--- src/rtl/bram_rmw_writer.sv ---
// rtl/bram_rmw_writer.sv - masked read-modify-write front end for one BRAM port
//
// Accepts one masked update command at a time and turns it into BRAM port
// activity: a partial mask reads the word, merges and writes it back; an
// all-ones mask writes directly; an all-zero mask is dropped and counted.
//
// Ports:
//   clk, rst            sole clock, synchronous active-high reset
//   s_valid/s_ready     command handshake (accept when both high at posedge)
//   s_addr/s_data/s_mask command word address, new bits, per-bit replace enable
//   m_wr/m_addr/m_din   BRAM write enable, address, write data
//   m_dout              BRAM read data, one cycle after m_addr is sampled
//   busy                high whenever a command is in flight
//   upd_count           BRAM writes issued (wraps)
//   drop_count          all-zero-mask commands dropped (wraps)

module bram_rmw_writer #(
    parameter int DATA = 72,
    parameter int ADDR = 10
) (
    input  logic            clk,
    input  logic            rst,
    input  logic            s_valid,
    output logic            s_ready,
    input  logic [ADDR-1:0] s_addr,
    input  logic [DATA-1:0] s_data,
    input  logic [DATA-1:0] s_mask,
    output logic            m_wr,
    output logic [ADDR-1:0] m_addr,
    output logic [DATA-1:0] m_din,
    input  logic [DATA-1:0] m_dout,
    output logic            busy,
    output logic [15:0]     upd_count,
    output logic [15:0]     drop_count
);

    typedef enum logic [1:0] {
        ST_IDLE = 2'd0,
        ST_RD   = 2'd1,
        ST_WAIT = 2'd2,
        ST_WR   = 2'd3
    } state_t;

    localparam logic [DATA-1:0] MASK_ONES = '1;

    state_t          state_q, state_d;
    logic            m_wr_q, m_wr_d;
    logic [ADDR-1:0] m_addr_q, m_addr_d;
    logic [DATA-1:0] m_din_q, m_din_d;
    logic [DATA-1:0] data_q, data_d;
    logic [DATA-1:0] mask_q, mask_d;
    logic [15:0]     upd_count_q, upd_count_d;
    logic [15:0]     drop_count_q, drop_count_d;

    logic accept;
    logic mask_zero;
    logic mask_full;

    // Gating with rst keeps the block from accepting on any reset edge,
    // including the last one before release.
    assign s_ready   = (state_q == ST_IDLE) && !rst;
    assign accept    = s_valid && s_ready;
    assign mask_zero = (s_mask == '0);
    assign mask_full = (s_mask == MASK_ONES);

    // State register
    always_ff @(posedge clk) begin
        if (rst) begin
            state_q      <= ST_IDLE;
            m_wr_q       <= 1'b0;
            m_addr_q     <= '0;
            m_din_q      <= '0;
            data_q       <= '0;
            mask_q       <= '0;
            upd_count_q  <= '0;
            drop_count_q <= '0;
        end else begin
            state_q      <= state_d;
            m_wr_q       <= m_wr_d;
            m_addr_q     <= m_addr_d;
            m_din_q      <= m_din_d;
            data_q       <= data_d;
            mask_q       <= mask_d;
            upd_count_q  <= upd_count_d;
            drop_count_q <= drop_count_d;
        end
    end

    // Next-state logic
    always_comb begin
        state_d = state_q;
        case (state_q)
            ST_IDLE: begin
                if (accept && !mask_zero) begin
                    state_d = mask_full ? ST_WR : ST_RD;
                end
            end
            ST_RD:   state_d = ST_WAIT;
            ST_WAIT: state_d = ST_WR;
            ST_WR:   state_d = ST_IDLE;
            default: state_d = ST_IDLE;
        endcase
    end

    // Output / datapath logic: everything holds unless a state acts on it
    always_comb begin
        m_wr_d       = 1'b0;
        m_addr_d     = m_addr_q;
        m_din_d      = m_din_q;
        data_d       = data_q;
        mask_d       = mask_q;
        upd_count_d  = upd_count_q;
        drop_count_d = drop_count_q;
        case (state_q)
            ST_IDLE: begin
                if (accept) begin
                    if (mask_zero) begin
                        drop_count_d = drop_count_q + 16'd1;
                    end else begin
                        m_addr_d = s_addr;
                        data_d   = s_data;
                        mask_d   = s_mask;
                        if (mask_full) begin
                            m_din_d = s_data;
                            m_wr_d  = 1'b1;
                        end
                    end
                end
            end
            ST_RD: begin
                // BRAM samples the read address during this cycle
            end
            ST_WAIT: begin
                // m_dout now carries the old word; merge under the mask
                m_din_d = (m_dout & ~mask_q) | (data_q & mask_q);
                m_wr_d  = 1'b1;
            end
            ST_WR: begin
                upd_count_d = upd_count_q + 16'd1;
            end
            default: begin
            end
        endcase
    end

    assign m_wr       = m_wr_q;
    assign m_addr     = m_addr_q;
    assign m_din      = m_din_q;
    assign busy       = (state_q != ST_IDLE) && !rst;
    assign upd_count  = upd_count_q;
    assign drop_count = drop_count_q;

endmodule

--- config.mk ---
export PLATFORM = asap7
export DESIGN_NAME = bram_rmw_writer
export DESIGN_NICKNAME = d
export VERILOG_FILES = /design/src/rtl/bram_rmw_writer.sv
export SDC_FILE = /design/constraint.sdc
export NUM_CORES = 1
export LEC_CHECK = 0
export BUFFER_PORTS_ARGS = -buffer_cell BUFx2_ASAP7_75t_R
export CAP_MARGIN = 20
export CORE_MARGIN = 1
export CORE_UTILIZATION = 45
export CORNER = BC
export DETAILED_ROUTE_END_ITERATION = 6
export MAX_ROUTING_LAYER = M5
export PLACE_DENSITY = 0.81
export SLEW_MARGIN = 10
export SYNTH_ARGS = -nofsm -noshare
export SYNTH_HDL_FRONTEND = slang
export SYNTH_SLANG_ARGS = --single-unit
--- constraint.sdc ---
# times in ps, capacitances in fF
create_clock -name clk -period 580 [get_ports clk]
set_input_delay 58 -clock clk [delete_from_list [all_inputs] [get_ports clk]]
set_output_delay 58 -clock clk [all_outputs]
set_load 2 [all_outputs]
# Word level (Yosys, flattened, before mapping)
# Cells that the tools add are included.
# totals
register_bits	261
latchBits	0
ramBits	0
mem_bits_ro	0
in_bits	229
out_inout_bits	117
elab_cells	47
memories	0
# op_classes
add_sub_neg	2
mul	0
n_div	0
magnitude_cmp	0
n_eq_ne	8
shifts	0
muxes	11
bitwise	5
reduce_logical	13
# ops
cell	n
$mux 72	3
$and 72x72->72	2
$pmux 72 s2	1
$eq 72x72->1 const B	1
$logic_not 72->1	1
$not 72->72	1
$or 72x72->72	1
$add 16x1->16 const B	2
$pmux 2 s4	1
$ne 2x2->1 const B	3
$reduce_and 3->1	2
$eq 2x2->1 const B	2
$logic_and 1x1->1	4
$mux 2	2
$reduce_and 4->1	1
$reduce_bool 2->1	2
$mux 1	3
$eq 2x1->1 const B	1
$logic_not 1->1	2
$logic_not 2->1	1
$ne 2x1->1 const B	1
$pmux 1 s2	1
$not 1->1	1

# Depth between registers and ports, before layout
# logic_depth
word_depth	6
depth_mapped	9
ltp_nobuf	6

# Worst setup path before layout
# OpenSTA, ideal clock, no wires.
# synth_timing
path_kind	in2reg
startpoint	in s_mask[45]
endpoint	reg data_q[63]
setup_time_ps	15.0
arrival_time_ps	254.3
required_time_ps	565.0
slack_ps	310.7
path_stages	8
n_path_buf	2
cell_sequence	OR4x1 > OR5x1 > OR4x1 > OA31x2 > BUFx2 > BUFx2 > OR3x1 > OAI21x1
# synth_between
elab_chain_len	3
# synth_lines
element	line_no	rtl
start, declared	27	input logic [DATA-1:0] s_mask,
$logic_not 72->1	63	assign mask_zero = (s_mask == '0);
$not 1->1 (no line)	n/a	
$reduce_and 3->1 (no line)	n/a	
end signal, assigned	82	data_q <= data_d;
end, declared	50	logic [DATA-1:0] data_q, data_d;
# No other way between the ends.
# A chain may end at the register's enable or synchronous reset.

# Worst setup path in the final report
# layout_timing
startpoint	reg state_q[0]
endpoint	reg mask_q[60]
# layout_between
elab_chain_len	4
# layout_lines
element	line_no	rtl
start, declared	46	state_t state_q, state_d;
start signal, assigned	78	state_q <= state_d;
$logic_not 2->1 (*)	61, 114	
$logic_and 1x1->1	61	assign s_ready = (state_q == ST_IDLE) && !rst;
$logic_and 1x1->1	62	assign accept = s_valid && s_ready;
$reduce_and 3->1 (no line) (*)	n/a	
end signal, assigned	83	mask_q <= mask_d;
end, declared	51	logic [DATA-1:0] mask_q, mask_d;
# Every way passes the cells marked *; elsewhere a longest branch is shown, timed or not.

==> flow_summary.json <==
{
  "run_status": "completed",
  "cts.root.buffer_cell": "BUFx4_ASAP7_75t_R",
  "layout-drive-gt1-share_pct": 38.9,
  "synth_cells": 1539,
  "timing.slew.headroom_pct": 7.86,
  "cts_max_path_buffers": 3,
  "maxCapViolations": 0,
  "antennaDiodeCount": 0,
  "multi_input_area_um2": 85.9,
  "die_height_um": 22.3,
  "cts_post_setup_buffers_inserted": 0,
  "detailed_route_vias_per_instance": 7.30,
  "cts.sink_count": 261,
  "final.fill_count": 1868,
  "die_x_um": 22.3,
  "synthFlopType": "DFFHQNx1_ASAP7_75t_R",
  "synthesis.nets": 1768,
  "synth_seq_area_share_pct": 41.2,
  "layout_worst_path_cycle_share_pct": 64.1,
  "num-nets-final": 2213,
  "finalHoldWorstSlack_ps": 4.73,
  "report.final.setup_viol": 0,
  "cts-buffers-inserted": 31,
  "worst-setup-path-type": "flip-flop to flip-flop",
  "count_of_buffers_inserted_at_the_top_level_ports": 345,
  "placement_rows": 74,
  "synth_area_leader_cell": "DFFHQNx1_ASAP7_75t_R",
  "clock-skew-final_ps": 6.19,
  "arrival_ps": 433,
  "layout_min_cycle_time_ps": 372,
  "power.total_mw": 2.24,
  "peakVddDrop_mv": 3.13,
  "synth_cell_type_count": 28,
  "end_kind": "flip-flop",
  "timing.setup.tns_ps": 0,
  "post_place_instance_area_um2": 208,
  "initial_utilization_pct": 45.8,
  "post_synth_instance_area_um2": 185,
  "startpoint_type": "flip-flop",
  "residual_drc": 0,
  "placed_wire_length_estimate_um": 3450,
  "grt_setup_unrepaired": "false",
  "total_leakage_power_nw": 140,
  "wire_per_inst_um": 2.35,
  "ios": 346,
  "globalRoute.totalOverflow": 0,
  "ys.warnings.count": 1,
  "worstPathMaxFanout": 77,
  "drt_wl_total_um": 5060,
  "post-route-cell-area_um2": 227,
  "share_of_flip_flops_with_an_asynchronous_set_or_reset_pct": 0,
  "synth-seq-cells": 261,
  "floorplan.die_area_um2": 496,
  "grt_first_pass_wirelength_um": 7730,
  "holdCritPathClass": "primary input to flip-flop",
  "globalplace.congestion": 0.605,
  "power.density_cell_area_nw_per_um2": 9870,
  "grt_max_degree": 98,
  "achievable-frequency_mhz": 2690,
  "syn_area_per_cell_um2": 0.120,
  "timing_worst_slew_pin_value_ps": 295,
  "worstSkewPairLatency_ps": 76,
  "clock_transition_at_the_registers_of_the_reported_paths_ps": 13,
  "final_hold_vio_count": 0,
  "cts_max_level": 1,
  "required_ps": 641,
  "vias": 15718,
  "core_um2": 404,
  "drt_first_pass_iters": 4,
  "groute.usage.overall_pct": 15.5,
  "dr.first_iter.drc_count": 387,
  "synthDominantCellAreaShare_pct": 41.2,
  "maxSlewViolCount": 0,
  "top_cells_by_area_synth": "DFFHQNx1_ASAP7_75t_R 41%, OA211x2_ASAP7_75t_R 10%, OAI21x1_ASAP7_75t_R 9.6%, INVx1_ASAP7_75t_R 8.0%, OR3x1_ASAP7_75t_R 7.5%",
  "final-seq-area_um2": 76.1,
  "flow.area_growth_from_synthesis_pct": 23.0,
  "route.antenna.remaining_nets": 0,
  "first_global_vias": 14437,
  "cts_tree": "done"
}
[layout by cell type, fill, tap and decap left out, drive strengths merged]
cell type,n
INV,338
NAND3,1
DFFHQN,261
OA211,159
OR4,21
NAND2,88
OR2,19
OA21,2
CKINVDC,1
NOR2,5
AND3,22
OAI21,152
OR5,14
OA31,1
AND5,9
OR3,159
AND4,83
AO21,75
AND2,9
AO31,5
AOI21,1
NOR3,2
XNOR2,6
BUF,571
[metrics by stage]
stage / worst slack [ps] / util, % / cells
2_1_floorplan: 311 / - / 1539
3_3_place_gp: 180 / 51.5 / 1939
3_5_place_dp: 179 / 51.5 / 1939
4_1_cts: 251 / 56.3 / 2146
5_1_grt: 223 / 56.4 / 2152
6_report: 208 / 56.4 / 2152
[critical path, cell delays in order (launching register included)]
cell and delay (ps):
DFFHQNx1_ASAP7_75t_R 57, NAND2x1_ASAP7_75t_R 28, NOR2x1_ASAP7_75t_R 14, AND2x2_ASAP7_75t_R 23, OA31x2_ASAP7_75t_R 64, BUFx6f_ASAP7_75t_R 53
OR3x1_ASAP7_75t_R 30, OAI21x1_ASAP7_75t_R 7
[state kept, by name (all words and copies together), names as in the netlist]
register and count:
drop_count 16, data_q 72, upd_count 16, m_din 72, m_wr 1, state_q 2, mask_q 72, m_addr 10
[layer usage]
metal	vias to the layer above	global-route usage [%]	routed length, um
M2	8126	27.7	1840
M6	0	-	0
M1	6100	-	-
M4	261	2.78	598
M7	-	-	0
M5	0	4.07	277
M3	1231	23.4	2340
[logic make-up (layout without fill, tap and decap cells)]
family	Yosys count	in the layout	synth area share, %
buffers and inverters	445	910	12.4
and+or+nand+nor	432	432	21.8
AOI/OAI and AO/OA	395	395	24.1
DFF	261	261	41.2
xor gates and xnor gates	6	6	0.528
[cell usage after synthesis (8+ instances only)]
master and count:
DFFHQNx1_ASAP7_75t_R 261, INVx1_ASAP7_75t_R 337, OR5x1_ASAP7_75t_R 14, AND5x1_ASAP7_75t_R 9
OAI21x1_ASAP7_75t_R 152, OR4x1_ASAP7_75t_R 21, OR3x1_ASAP7_75t_R 159, AND2x2_ASAP7_75t_R 9
OR2x2_ASAP7_75t_R 19, BUFx2_ASAP7_75t_R 96, NAND2x1_ASAP7_75t_R 87, AO21x1_ASAP7_75t_R 75
AND4x1_ASAP7_75t_R 83, BUFx4f_ASAP7_75t_R 8, OA211x2_ASAP7_75t_R 159, AND3x1_ASAP7_75t_R 21
[path summary, 6_finish.rpt]
| kind | from | to | slack (ps) | cells past startpoint |
|---|---|---|---|---|
| min | s_data[22] | data_q[22] | 5 | 4 |
| min reg2reg | data_q[48] | data_q[48] | 42 | 2 |
| max reg2reg | state_q[0] | mask_q[60] | 208 | 7 |
| max | state_q[0] | mask_q[60] | 208 | 7 |
[area by class of cell]
cell class / instances / share of cell area, %
well taps: 148 / 1.90
multi-input cells: 833 / 37.8
clock buffers: 51 / 3.29
inverters: 337 / 6.49
clock inverters: 2 / 0.186
flip-flops and latches: 261 / 33.5
repair buffers: 520 / 16.9
[what timing repair did]
item | CTS | global route
hold buffers | 154 | 6
hold endpoints to repair | 154 | 6
resized for setup | 0 | 0
[where the power goes]
part / internal [mW] / switching (mW)
combinational: 0.324 / 0.370
sequential: 0.903 / 0.0739
clock: 0.321 / 0.252
(Power assumes the default switching activity.)
